### config.mk
export PLATFORM = asap7
export DESIGN_NAME = spike_rate_decoder_flat
export DESIGN_NICKNAME = d
export VERILOG_FILES = /design/src/rtl/spike_rate_decoder_if.sv /design/src/rtl/spike_rate_decoder.sv /design/src/flat_wrapper.sv
export SDC_FILE = /design/constraint.sdc
export NUM_CORES = 1
export LEC_CHECK = 0
export ABC_AREA = 1
export ABC_CLOCK_PERIOD_IN_PS = 790
export BUFFER_PORTS_ARGS = -buffer_cell BUFx3_ASAP7_75t_R
export CAP_MARGIN = 20
export CORE_ASPECT_RATIO = 1.25
export CORE_MARGIN = 1
export CORE_UTILIZATION = 60
export CORNER = WC
export CTS_CLUSTER_DIAMETER = 15
export CTS_CLUSTER_SIZE = 30
export DETAILED_ROUTE_END_ITERATION = 7
export PLACE_DENSITY = 0.84
export SLEW_MARGIN = 25
export SYNTH_ARGS = -nofsm -noshare
export SYNTH_HDL_FRONTEND = slang
export SYNTH_SLANG_ARGS = --single-unit
### constraint.sdc
# times in ps, capacitances in fF
create_clock -name clk -period 790 [get_ports clk]
set_input_delay 118.5 -clock clk [delete_from_list [all_inputs] [get_ports clk]]
set_output_delay 118.5 -clock clk [all_outputs]
set_load 1 [all_outputs]
### src/rtl/spike_rate_decoder_if.sv
// Signal bundle between a spike source/consumer and spike_rate_decoder.
// The master side drives the spike train and configuration. The slave side is the decoder.
interface spike_rate_decoder_if #(
  parameter int WIN_W = 8,
  parameter int CNT_W = 8,
  parameter int ISI_W = 8
);
  logic             spike_in;
  logic             enable;
  logic [WIN_W-1:0] window_len;
  logic [CNT_W-1:0] burst_thresh;
  logic [CNT_W-1:0] rate_out;
  logic             rate_valid;
  logic             burst;
  logic [ISI_W-1:0] isi_out;
  logic             isi_valid;

  modport master (
    output spike_in, enable, window_len, burst_thresh,
    input  rate_out, rate_valid, burst, isi_out, isi_valid
  );

  modport slave (
    input  spike_in, enable, window_len, burst_thresh,
    output rate_out, rate_valid, burst, isi_out, isi_valid
  );
endinterface

### src/rtl/spike_rate_decoder.sv
// Counts rising edges of a spike train over programmable windows and reports rate/burst.
// Also measures the interval between the two most recent spike edges.
module spike_rate_decoder #(
  parameter int WIN_W = 8,
  parameter int CNT_W = 8,
  parameter int ISI_W = 8
) (
  input logic               clk,
  input logic               rst_n,
  spike_rate_decoder_if.slave bus
);
  typedef enum logic {IDLE = 1'b0, COUNT = 1'b1} state_t;

  state_t           state_reg;
  logic             spike_d_reg;
  logic [WIN_W-1:0] win_reg;
  logic [WIN_W-1:0] cyc_reg;
  logic [CNT_W-1:0] acc_reg;
  logic [CNT_W-1:0] rate_reg;
  logic             rate_valid_reg;
  logic             burst_reg;
  logic [ISI_W-1:0] isi_t_reg;
  logic [ISI_W-1:0] isi_reg;
  logic             isi_valid_reg;
  logic             have_prev_reg;

  logic             spike_edge;
  logic [CNT_W:0]   acc_sum;
  logic [CNT_W-1:0] acc_next;
  logic [ISI_W:0]   isi_sum;
  logic [ISI_W-1:0] isi_t_next;
  logic             win_end;
  logic             start_ok;

  assign spike_edge = bus.spike_in & ~spike_d_reg;

  // One spare bit catches overflow so the counters clamp instead of wrapping.
  assign acc_sum    = {1'b0, acc_reg} + {{CNT_W{1'b0}}, spike_edge};
  assign acc_next   = acc_sum[CNT_W] ? {CNT_W{1'b1}} : acc_sum[CNT_W-1:0];
  assign isi_sum    = {1'b0, isi_t_reg} + {{ISI_W{1'b0}}, 1'b1};
  assign isi_t_next = isi_sum[ISI_W] ? {ISI_W{1'b1}} : isi_sum[ISI_W-1:0];

  assign win_end  = (cyc_reg == (win_reg - {{(WIN_W-1){1'b0}}, 1'b1}));
  assign start_ok = bus.enable && (bus.window_len != '0);

  always_ff @(posedge clk or negedge rst_n) begin
    if (!rst_n) begin
      state_reg      <= IDLE;
      spike_d_reg    <= 1'b0;
      win_reg        <= '0;
      cyc_reg        <= '0;
      acc_reg        <= '0;
      rate_reg       <= '0;
      rate_valid_reg <= 1'b0;
      burst_reg      <= 1'b0;
    end else begin
      spike_d_reg    <= bus.spike_in;
      rate_valid_reg <= 1'b0;
      case (state_reg)
        IDLE: begin
          if (start_ok) begin
            win_reg   <= bus.window_len;
            cyc_reg   <= '0;
            acc_reg   <= '0;
            state_reg <= COUNT;
          end
        end
        COUNT: begin
          // Window end has priority over abort so a final-cycle disable still reports.
          if (win_end) begin
            rate_reg       <= acc_next;
            burst_reg      <= (acc_next >= bus.burst_thresh);
            rate_valid_reg <= 1'b1;
            if (start_ok) begin
              win_reg <= bus.window_len;
              cyc_reg <= '0;
              acc_reg <= '0;
            end else begin
              state_reg <= IDLE;
            end
          end else if (!bus.enable) begin
            state_reg <= IDLE;
          end else begin
            acc_reg <= acc_next;
            cyc_reg <= cyc_reg + {{(WIN_W-1){1'b0}}, 1'b1};
          end
        end
        default: state_reg <= IDLE;
      endcase
    end
  end

  // The interval timer runs regardless of the window FSM.
  always_ff @(posedge clk or negedge rst_n) begin
    if (!rst_n) begin
      isi_t_reg     <= '0;
      isi_reg       <= '0;
      isi_valid_reg <= 1'b0;
      have_prev_reg <= 1'b0;
    end else begin
      isi_valid_reg <= 1'b0;
      if (spike_edge) begin
        isi_t_reg     <= {{(ISI_W-1){1'b0}}, 1'b1};
        have_prev_reg <= 1'b1;
        if (have_prev_reg) begin
          isi_reg       <= isi_t_reg;
          isi_valid_reg <= 1'b1;
        end
      end else begin
        isi_t_reg <= isi_t_next;
      end
    end
  end

  assign bus.rate_out   = rate_reg;
  assign bus.rate_valid = rate_valid_reg;
  assign bus.burst      = burst_reg;
  assign bus.isi_out    = isi_reg;
  assign bus.isi_valid  = isi_valid_reg;
endmodule

### src/flat_wrapper.sv
// flat-port wrapper written by rule: the top's interface ports become plain ports
module spike_rate_decoder_flat 
#(
  parameter int WIN_W = 8,
  parameter int CNT_W = 8,
  parameter int ISI_W = 8
)
  (clk, rst_n, bus_spike_in, bus_enable, bus_window_len, bus_burst_thresh, bus_rate_out, bus_rate_valid, bus_burst, bus_isi_out, bus_isi_valid);
  spike_rate_decoder_if #(.WIN_W(WIN_W), .CNT_W(CNT_W), .ISI_W(ISI_W)) bus_i ();
  input logic clk;
  input logic rst_n;
  input wire logic [$bits(bus_i.spike_in)-1:0] bus_spike_in;
  input wire logic [$bits(bus_i.enable)-1:0] bus_enable;
  input wire logic [$bits(bus_i.window_len)-1:0] bus_window_len;
  input wire logic [$bits(bus_i.burst_thresh)-1:0] bus_burst_thresh;
  output wire logic [$bits(bus_i.rate_out)-1:0] bus_rate_out;
  output wire logic [$bits(bus_i.rate_valid)-1:0] bus_rate_valid;
  output wire logic [$bits(bus_i.burst)-1:0] bus_burst;
  output wire logic [$bits(bus_i.isi_out)-1:0] bus_isi_out;
  output wire logic [$bits(bus_i.isi_valid)-1:0] bus_isi_valid;
  assign bus_i.spike_in = bus_spike_in;
  assign bus_i.enable = bus_enable;
  assign bus_i.window_len = bus_window_len;
  assign bus_i.burst_thresh = bus_burst_thresh;
  assign bus_rate_out = bus_i.rate_out;
  assign bus_rate_valid = bus_i.rate_valid;
  assign bus_burst = bus_i.burst;
  assign bus_isi_out = bus_i.isi_out;
  assign bus_isi_valid = bus_i.isi_valid;
  spike_rate_decoder #(.WIN_W(WIN_W), .CNT_W(CNT_W), .ISI_W(ISI_W)) u_core (.clk(clk), .rst_n(rst_n), .bus(bus_i));
endmodule
**Yosys cells after proc, flatten, opt, wreduce, memory -nomap -nowiden**

Cells that the tools add are included.

- Register bits: 54
- Latch bits: 0
- Memory bits (writable): 0
- ROM bits: 0
- Input port bits: 20
- Output and inout port bits: 19
- Logic and storage cells: 49
- Memories: 0

- Add/subtract/negate cells: 4
- $mul: 0
- Divide/modulo/power cells: 0
- Magnitude comparators: 1
- Equal/unequal tests: 3
- Shift-type cells: 0
- Mux-type cells: 22
- Bitwise operators: 3
- Reductions and logical operators: 4

Operators with widths:

| operator | count |
|---|---|
| 8-bit two-way mux | 11 |
| 8-bit one-hot mux with 2 select lines | 3 |
| 8-bit by 1-bit adder with 9-bit output | 1 |
| 8-bit by 1-bit adder with 9-bit output (second input constant) | 1 |
| 8-bit by 1-bit adder with 8-bit output (second input constant) | 1 |
| 8-bit == test | 1 |
| 8-bit >= comparator | 1 |
| 8-bit nonzero test | 1 |
| 8-bit by 1-bit subtractor with 8-bit output (second input constant) | 1 |
| 1-bit two-way mux | 7 |
| 2-bit AND reduction | 2 |
| 3-bit != test (second input constant) | 1 |
| 2-bit != test (second input constant) | 1 |
| 1-bit inverter | 2 |
| 1-bit one-hot mux with 2 select lines | 1 |
| 1-bit bitwise AND | 1 |
| 1-bit logical AND | 1 |

**Longest topological paths before layout**

Gate-level depths: netlist of the first run.

- Word-level depth: 7
- Depth in mapped cells: 12
- Depth with buffers taken out: 12

**Worst setup path after synthesis of the first run**

No wires, ideal clock.

- Path type: register to register
- Start: register u_core.win_reg[0]
- End: register u_core.win_reg[5]
- Library setup time: 33.8 ps
- Arrival time: 540.6 ps
- Data required time: 756.2 ps
- Path slack: 215.6 ps
- Cell stages (with the launch flop): 12
- Buffers on the path: 1
- Clock period less this slack: 574.4 ps
- Cells stage by stage: DFFASRHQNx1 > NAND3x2 > NOR2x2 > AOI21x1 > NAND2x1 > NAND2x1 > NOR3x1 > AOI21x1 > NOR2x2 > BUFx6f > NOR2x1 > AO21x2

- Longest elaborated chain between the ends: 3

Ends and longest elaborated chain:

| what | line | text |
|---|---|---|
| start, declared | spike_rate_decoder.sv:16 | `logic [WIN_W-1:0] win_reg;` |
| start signal, assigned | spike_rate_decoder.sv:62 | `win_reg <= bus.window_len;` |
| start signal, assigned | spike_rate_decoder.sv:75 | `win_reg <= bus.window_len;` |
| 8-bit by 1-bit subtractor with 8-bit output | spike_rate_decoder.sv:43 | `assign win_end = (cyc_reg == (win_reg - {{(WIN_W-1){1'b0}}, 1'b1}));` |
| 8-bit == test | spike_rate_decoder.sv:43 |  |
| 2-bit != test (no line) | n/a |  |

No other way between the ends.
A chain may end at the register's enable or synchronous reset.

**Worst setup path in the final report of the first run**

- Start: register u_core.win_reg[1]
- End: register u_core.state_reg

- Longest elaborated chain between the ends: 4

Ends and longest elaborated chain:

| what | line | text |
|---|---|---|
| 8-bit by 1-bit subtractor with 8-bit output | spike_rate_decoder.sv:43 |  |
| 8-bit == test | spike_rate_decoder.sv:43 |  |
| 1-bit two-way mux | spike_rate_decoder.sv:70 | `if (win_end) begin` |
| 1-bit one-hot mux with 2 select lines | spike_rate_decoder.sv:59 | `case (state_reg)` |
| end signal, assigned | spike_rate_decoder.sv:48 | `state_reg <= IDLE;` |
| end signal, assigned | spike_rate_decoder.sv:65 | `state_reg <= COUNT;` |
| end signal, assigned | spike_rate_decoder.sv:79 | `state_reg <= IDLE;` |
| end, declared | spike_rate_decoder.sv:14 | `state_t state_reg;` |

No other way between the ends.

==> flow_summary.ini, run 1 <==
[timing]
fin_skew_ps = 11.4
fin_crit_sh_pct = 81.1
rsz0062_at_grt = false
tightest_slew_ps = 184
relSlewSlack_pct = 42.6
hold_viol = 0
period_minus_slack_ps = 640
maxSlewViolCount = 0
setup_violations = 0
hold_ws_ps = 16.7
final.setup.tns_ps = 0
max_clock_freq_mhz = 1560

[clocking]
ctsHoldBuffers = 0
post_cts_resized = 0
cts_max_path_buffers = 2
path_clk_slew_ps = 74
cts_tree = done
cts_buffers = 5
clk_latency_ps = 90
clock_sinks = 54
postCtsSetupBuffers = 0
htree_levels = 2
root_buffer = BUFx2

[placed_design]
io_buffers = 38
place_congestion = 0.566
dp_hpwl_um = 670

[critical_path]
worstReg2RegStart = u_core.win_reg[1]
crit_path_start = u_core.win_reg[1]
start_kind = register
cp_slowest_stage_delay_ps = 155
end_kind = register
crit_type = register to register
worst-path-buf-inv = 0
crit_slowest_cell = DFFASRHQNx1
path_max_fanout = 11
path_cells = NAND3x2 > NOR2x2 > AOI21x1 > NAND2x1 > NAND2x1 > NOR3x1 > AOI21x1 > AO21x1
cp.arrival_ps = 680
worstPathRequired_ps = 830
path_delay_family = compound AO/OA/AOI/OAI gates

[synth]
syn_area_per_cell_um2 = 0.134
synth_area_um2 = 51.4
yosysSeqAreaShare_pct = 39.9
synth-warning-count = 1
ys_seq_elements = 54
synthCells = 382
ys_types = 28

[detailed_routing]
drtIter0Drc = 61
wl_per_cell_um = 1.48
totalWireLength_um = 808
ant_nets = 0
drc = 0
first_pass_iters = 2
viasPerCell = 5.90
vias = 3216

[die]
die_y_um = 12.3
io_pins = 39
start_util_pct = 61.0
dieArea_um2 = 127
fp.dieW_um = 10.3
core_um2 = 84.2
rows = 38

[global_route]
grt_util_m2_pct = 16.0
grt_pass1_vias = 3253
gr-total-overflow = 0
m3_usage_pct = 20.3
grt_pass1_wl_um = 1400
m4_usage_pct = 1.87
grt_use_total_pct = 8.43
grt_max_degree = 55
busiest_layer = M3

[power_and_ir_drop]
internal_power_mw = 0.112
switchingPower_mw = 0.0753
ir_drop_uv = 1560
pwr-share-seq_pct = 40.1
power_frac_comb_pct = 43.8
leakage_nw = 583
swShare_pct = 40.0
power_density_nw_per_um2 = 3200
power_frac_clock_pct = 16.1

[final_layout]
layout-drive-gt1-share_pct = 21.5
final_common_cell = NOR2x1
syn_to_final_growth_pct = 14.6
nNetsFinal = 488
final_util_pct = 69.9
num_antenna_cells = 0
fillers = 465
layout_common_cells = 67 x NOR2x1, 54 x DFFASRHQNx1, 54 x TIEHIx1, 52 x INVx1, 43 x NAND2x1

[min_path]
min_path_type = input pin to register
hp-start = bus_spike_in

[job]
cap_violations = 0

[run_status]
status = completed
-- cell type report --
cell class	instances	area, um^2	area share [%]
Clock inverter	1	0.102	0.173
Tie cell	54	2.36	4.01
Sequential cell	54	20.5	34.8
Timing Repair Buffer	38	3.34	5.67
Multi-Input combinational cell	261	27.4	46.5
Tap cell	76	2.22	3.76
Clock buffer	7	0.642	1.09
Inverter	54	2.39	4.06
-- power by group through the flow --
stage	Sequential, mW	Combinational, mW	Clock, mW
2_1_floorplan	0.0716	0.0750	0
3_3_place_gp	0.0769	0.0815	0
3_5_place_dp	0.0773	0.0829	0
4_1_cts	0.0757	0.0831	0.0310
5_1_grt	0.0767	0.0872	0.0324
6_report	0.0755	0.0825	0.0303
-- stage by stage --
stage	setup slack, ps	area (um^2)	std cells	power (mW)
after floorplan	216	53.7	435	0.147
after global routing	127	58.9	545	0.196
final	150	58.9	545	0.188
after global placement	150	58.1	537	0.158
after CTS	152	58.9	545	0.190
after detailed placement	137	58.1	537	0.160
-- metal layers --
| layer | up-vias | part of all wire [%] | wire length (um) |
|---|---|---|---|
| M1 | 1318 | - | - |
| M2 | 1760 | 34 | 277 |
| M3 | 109 | 57 | 460 |
| M4 | 29 | 5.1 | 41 |
| M5 | 0 | 3.5 | 28 |
| M6 | 0 | 0 | 0 |
| M7 | - | 0 | 0 |
-- cell usage after synthesis (all sizes together) --
| master | n | area, um^2 |
|---|---|---|
| NOR2 | 69 | 6.15 |
| DFFASRHQN | 54 | 20.5 |
| INV | 54 | 2.39 |
| NAND2 | 43 | 3.76 |
| OAI21 | 36 | 4.20 |
| AO21 | 27 | 2.48 |
| AOI21 | 17 | 1.98 |
| XOR2 | 16 | 2.57 |
| BUF | 12 | 1.11 |
| AND2 | 9 | 0.787 |
| OA21 | 9 | 0.919 |
| AND3 | 7 | 0.612 |
| OR3 | 6 | 0.525 |
| XNOR2 | 6 | 0.962 |
| NOR3 | 5 | 0.802 |
| NAND3 | 4 | 0.773 |
| AOI22 | 2 | 0.292 |
| OR4 | 2 | 0.204 |
| AO22 | 1 | 0.131 |
| OA211 | 1 | 0.117 |
| OR2 | 1 | 0.0875 |
| TIEHI | 1 | 0.0437 |
-- path summary, 6_finish.rpt --
check | cells past startpoint | end | slack [ps]
setup / recovery | 8 | u_core.state_reg | 150
hold / removal | 1 | u_core.spike_d_reg | 17
setup reg to reg | 8 | u_core.state_reg | 150
hold reg to reg | 1 | u_core.have_prev_reg | 82
max in group asynchronous | 1 | u_core.bus.rate_out[0] | 681
min in group asynchronous | 1 | u_core.bus.isi_out[2] | 57
-- cells by family (layout without fill, tap and decap cells) --
kind of cell,count (synthesis),in the layout,synth area share [%]
AND/OR/NAND/NOR,146,146,26.7
AO/OA/AOI/OAI,93,93,19.7
other,1,54,0.0852
XOR/XNOR,22,22,6.87
buffers and inverters,66,100,6.81
flip-flops,54,54,39.9
No activity file was read; power rests on OpenSTA's default activity.
==> inputs of run 2 (changes only) <==
--- a/config.mk
+++ b/config.mk
@@ -5,13 +5,13 @@
 export SDC_FILE = /design/constraint.sdc
 export NUM_CORES = 1
 export LEC_CHECK = 0
-export ABC_AREA = 1
-export ABC_CLOCK_PERIOD_IN_PS = 790
+export ABC_AREA = 0
+export ABC_CLOCK_PERIOD_IN_PS = 590
 export BUFFER_PORTS_ARGS = -buffer_cell BUFx3_ASAP7_75t_R
 export CAP_MARGIN = 20
 export CORE_ASPECT_RATIO = 1.25
 export CORE_MARGIN = 1
-export CORE_UTILIZATION = 60
+export CORE_UTILIZATION = 59
 export CORNER = WC
 export CTS_CLUSTER_DIAMETER = 15
 export CTS_CLUSTER_SIZE = 30
==> constraint.sdc (replaced) <==
# times in ps, capacitances in fF
create_clock -name clk -period 590 [get_ports clk]
set_input_delay 88.5 -clock clk [delete_from_list [all_inputs] [get_ports clk]]
set_output_delay 88.5 -clock clk [all_outputs]
set_load 1 [all_outputs]
==> run 2 against run 1 <==
- non-clock buffer count up 6
- hold slack worse by 2.8 ps
- critical path depth is the same
==> flow_summary.ini, run 2 <==
[die]
start_util_pct = 60.3
rows = 36
core_um2 = 76.6
fp.dieW_um = 9.91
die_y_um = 11.9
dieArea_um2 = 118
io_pins = 39

[clocking]
cts_buffers = 5
path_clk_slew_ps = 75
cts_max_path_buffers = 2
htree_levels = 2
root_buffer = BUFx2
clk_latency_ps = 89
cts_tree = done
post_cts_resized = 0
clock_sinks = 54

[power_and_ir_drop]
switchingPower_mw = 0.0818
power_density_nw_per_um2 = 4480
ir_drop_uv = 1200
power_frac_comb_pct = 39.9
pwr-share-seq_pct = 42.7
leakage_nw = 518
power_frac_clock_pct = 17.3
swShare_pct = 34.2
internal_power_mw = 0.157

[timing]
hold_viol = 0
maxSlewViolCount = 0
max_clock_freq_mhz = 1790
fin_skew_ps = 10.3
relSlewSlack_pct = 38.1
fin_crit_sh_pct = 94.8
period_minus_slack_ps = 559
tightest_slew_ps = 198
rsz0062_at_grt = false
setup_violations = 0
final.setup.tns_ps = 0
hold_ws_ps = 13.9

[synth]
ys_types = 42
synthCells = 319
ys.flop_type = DFFASRHQNx1
syn_area_per_cell_um2 = 0.145
synth_area_um2 = 46.2
yosys.cell_count.top_type = DFFASRHQNx1
synthTopCellsByCount = 54 x DFFASRHQNx1, 40 x INVx1, 26 x OA21x2, 25 x AO21x1, 22 x NAND2x1
yosysSeqAreaShare_pct = 44.3
yosys-top-cells-area = DFFASRHQNx1 44%, OA21x2 5.7%, AO21x1 4.7%, NAND2x1 4.2%, INVx1 3.8%
synth-warning-count = 1
yosysTopAreaCell = DFFASRHQNx1
synthArstFlopShare_pct = 100
ys_seq_elements = 54
synth_top_area_share_pct = 44.3

[critical_path]
start_kind = register
end_kind = register
worstPathRequired_ps = 649
path_max_fanout = 14
crit_type = register to register
cp.arrival_ps = 618

[placed_design]
place_congestion = 0.545
dp_hpwl_um = 604
io_buffers = 38
dpl_cell_area_um2 = 52.6

[min_path]
min_path_type = input pin to register

[detailed_routing]
wl_m2_um = 250
wl_per_cell_um = 1.60
first_pass_iters = 4
viasPerCell = 6.45
wl_m3_um = 434
vias = 3109
totalWireLength_um = 769
ant_nets = 0
routed-wl-m4_um = 64
drtIter0Drc = 44
drc = 0

[run_status]
status = completed

[global_route]
gr-total-overflow = 0
grt_use_total_pct = 8.43
grt_pass1_vias = 2909
grt_pass1_wl_um = 1290
grt_max_degree = 55

[final_layout]
nNetsFinal = 429
final_util_pct = 69.7
final_area_um2 = 53.4
syn_to_final_growth_pct = 15.7
layout-drive-gt1-share_pct = 29.5
multiInputGateArea_um2 = 22.2
layout_common_cells = 54 x DFFASRHQNx1, 54 x TIEHIx1, 40 x INVx1, 37 x BUFx3, 26 x OA21x2
fillers = 427
num_antenna_cells = 0
area.sequential_um2 = 20.5

[job]
cap_violations = 0
-- run 2: routing by layer --
layer | vias to the layer above | part of all wire (%) | global-route usage [%]
M7 | - | 0 | 0
M6 | 0 | 0 | 0
M5 | 0 | 2.5 | 2.11
M4 | 25 | 8.3 | 2.27
M3 | 161 | 56 | 20.3
M2 | 1716 | 33 | 16.0
M1 | 1207 | - | -
-- run 2: worst paths after layout --
kind | start | slack (ps) | cells after the start | endpoint
max | u_core.win_reg[1] | 31 | 8 | u_core.bus.burst
min | bus_window_len[4] | 14 | 2 | u_core.win_reg[4]
max reg2reg | u_core.win_reg[1] | 31 | 8 | u_core.bus.burst
min reg2reg | u_core.have_prev_reg | 85 | 1 | u_core.have_prev_reg
max in group asynchronous | rst_n | 503 | 1 | u_core.acc_reg[3]
min in group asynchronous | rst_n | 19 | 1 | u_core.bus.rate_out[6]
-- run 2: layout make-up --
cell class,instances,area share [%]
clock buffers,6,1.06
clock inverters,2,0.355
inverters,41,3.38
multi-input cells,209,41.5
flip-flops and latches,54,38.3
well taps,72,3.93
tie cells,54,4.42
repair buffers,44,7.07
-- run 2: logic make-up (layout without fill, tap and decap cells) --
logic type | after synthesis | after routing | synth area share [%]
buffers and inverters | 55 | 93 | 7.61
other | 1 | 54 | 0.0947
adder cells (fa/ha/maj) | 1 | 1 | 0.284
AND/OR/NAND/NOR | 104 | 104 | 21.1
flip-flops | 54 | 54 | 44.3
XOR/XNOR | 18 | 18 | 6.31
AO/OA/AOI/OAI | 86 | 86 | 20.3
-- run 2: per-stage QoR --
stage / setup slack [ps] / std cells / total power [mW]
3_5_place_dp: 43.9 / 473 / 0.200
2_1_floorplan: 77.8 / 372 / 0.179
5_1_grt: 10.9 / 482 / 0.249
4_1_cts: 31.5 / 482 / 0.241
6_report: 30.8 / 482 / 0.239
3_3_place_gp: 56.9 / 473 / 0.198
-- run 2: repair_timing --
item,in CTS,in global routing
endpoints found under the hold margin,1,0
hold buffers,1,0
endpoints found under the setup margin,0,0
setup buffers,0,0
-- run 2: power by group through the flow --
stage | clock (mW) | sequential, mW | combinational (mW)
3_5_place_dp | 0 | 0.104 | 0.0956
6_report | 0.0415 | 0.102 | 0.0956
4_1_cts | 0.0424 | 0.102 | 0.0959
3_3_place_gp | 0 | 0.104 | 0.0942
5_1_grt | 0.0445 | 0.104 | 0.101
2_1_floorplan | 0 | 0.102 | 0.0773
-- run 2: critical path: stages (launching register included) --
cell         delay [ps]
DFFASRHQNx1         135
XOR2x2               70
NOR3x1               22
OA21x2               39
AND4x1               53
NAND2x1              57
INVx2                55
OA211x2              75
AOI22x1              22
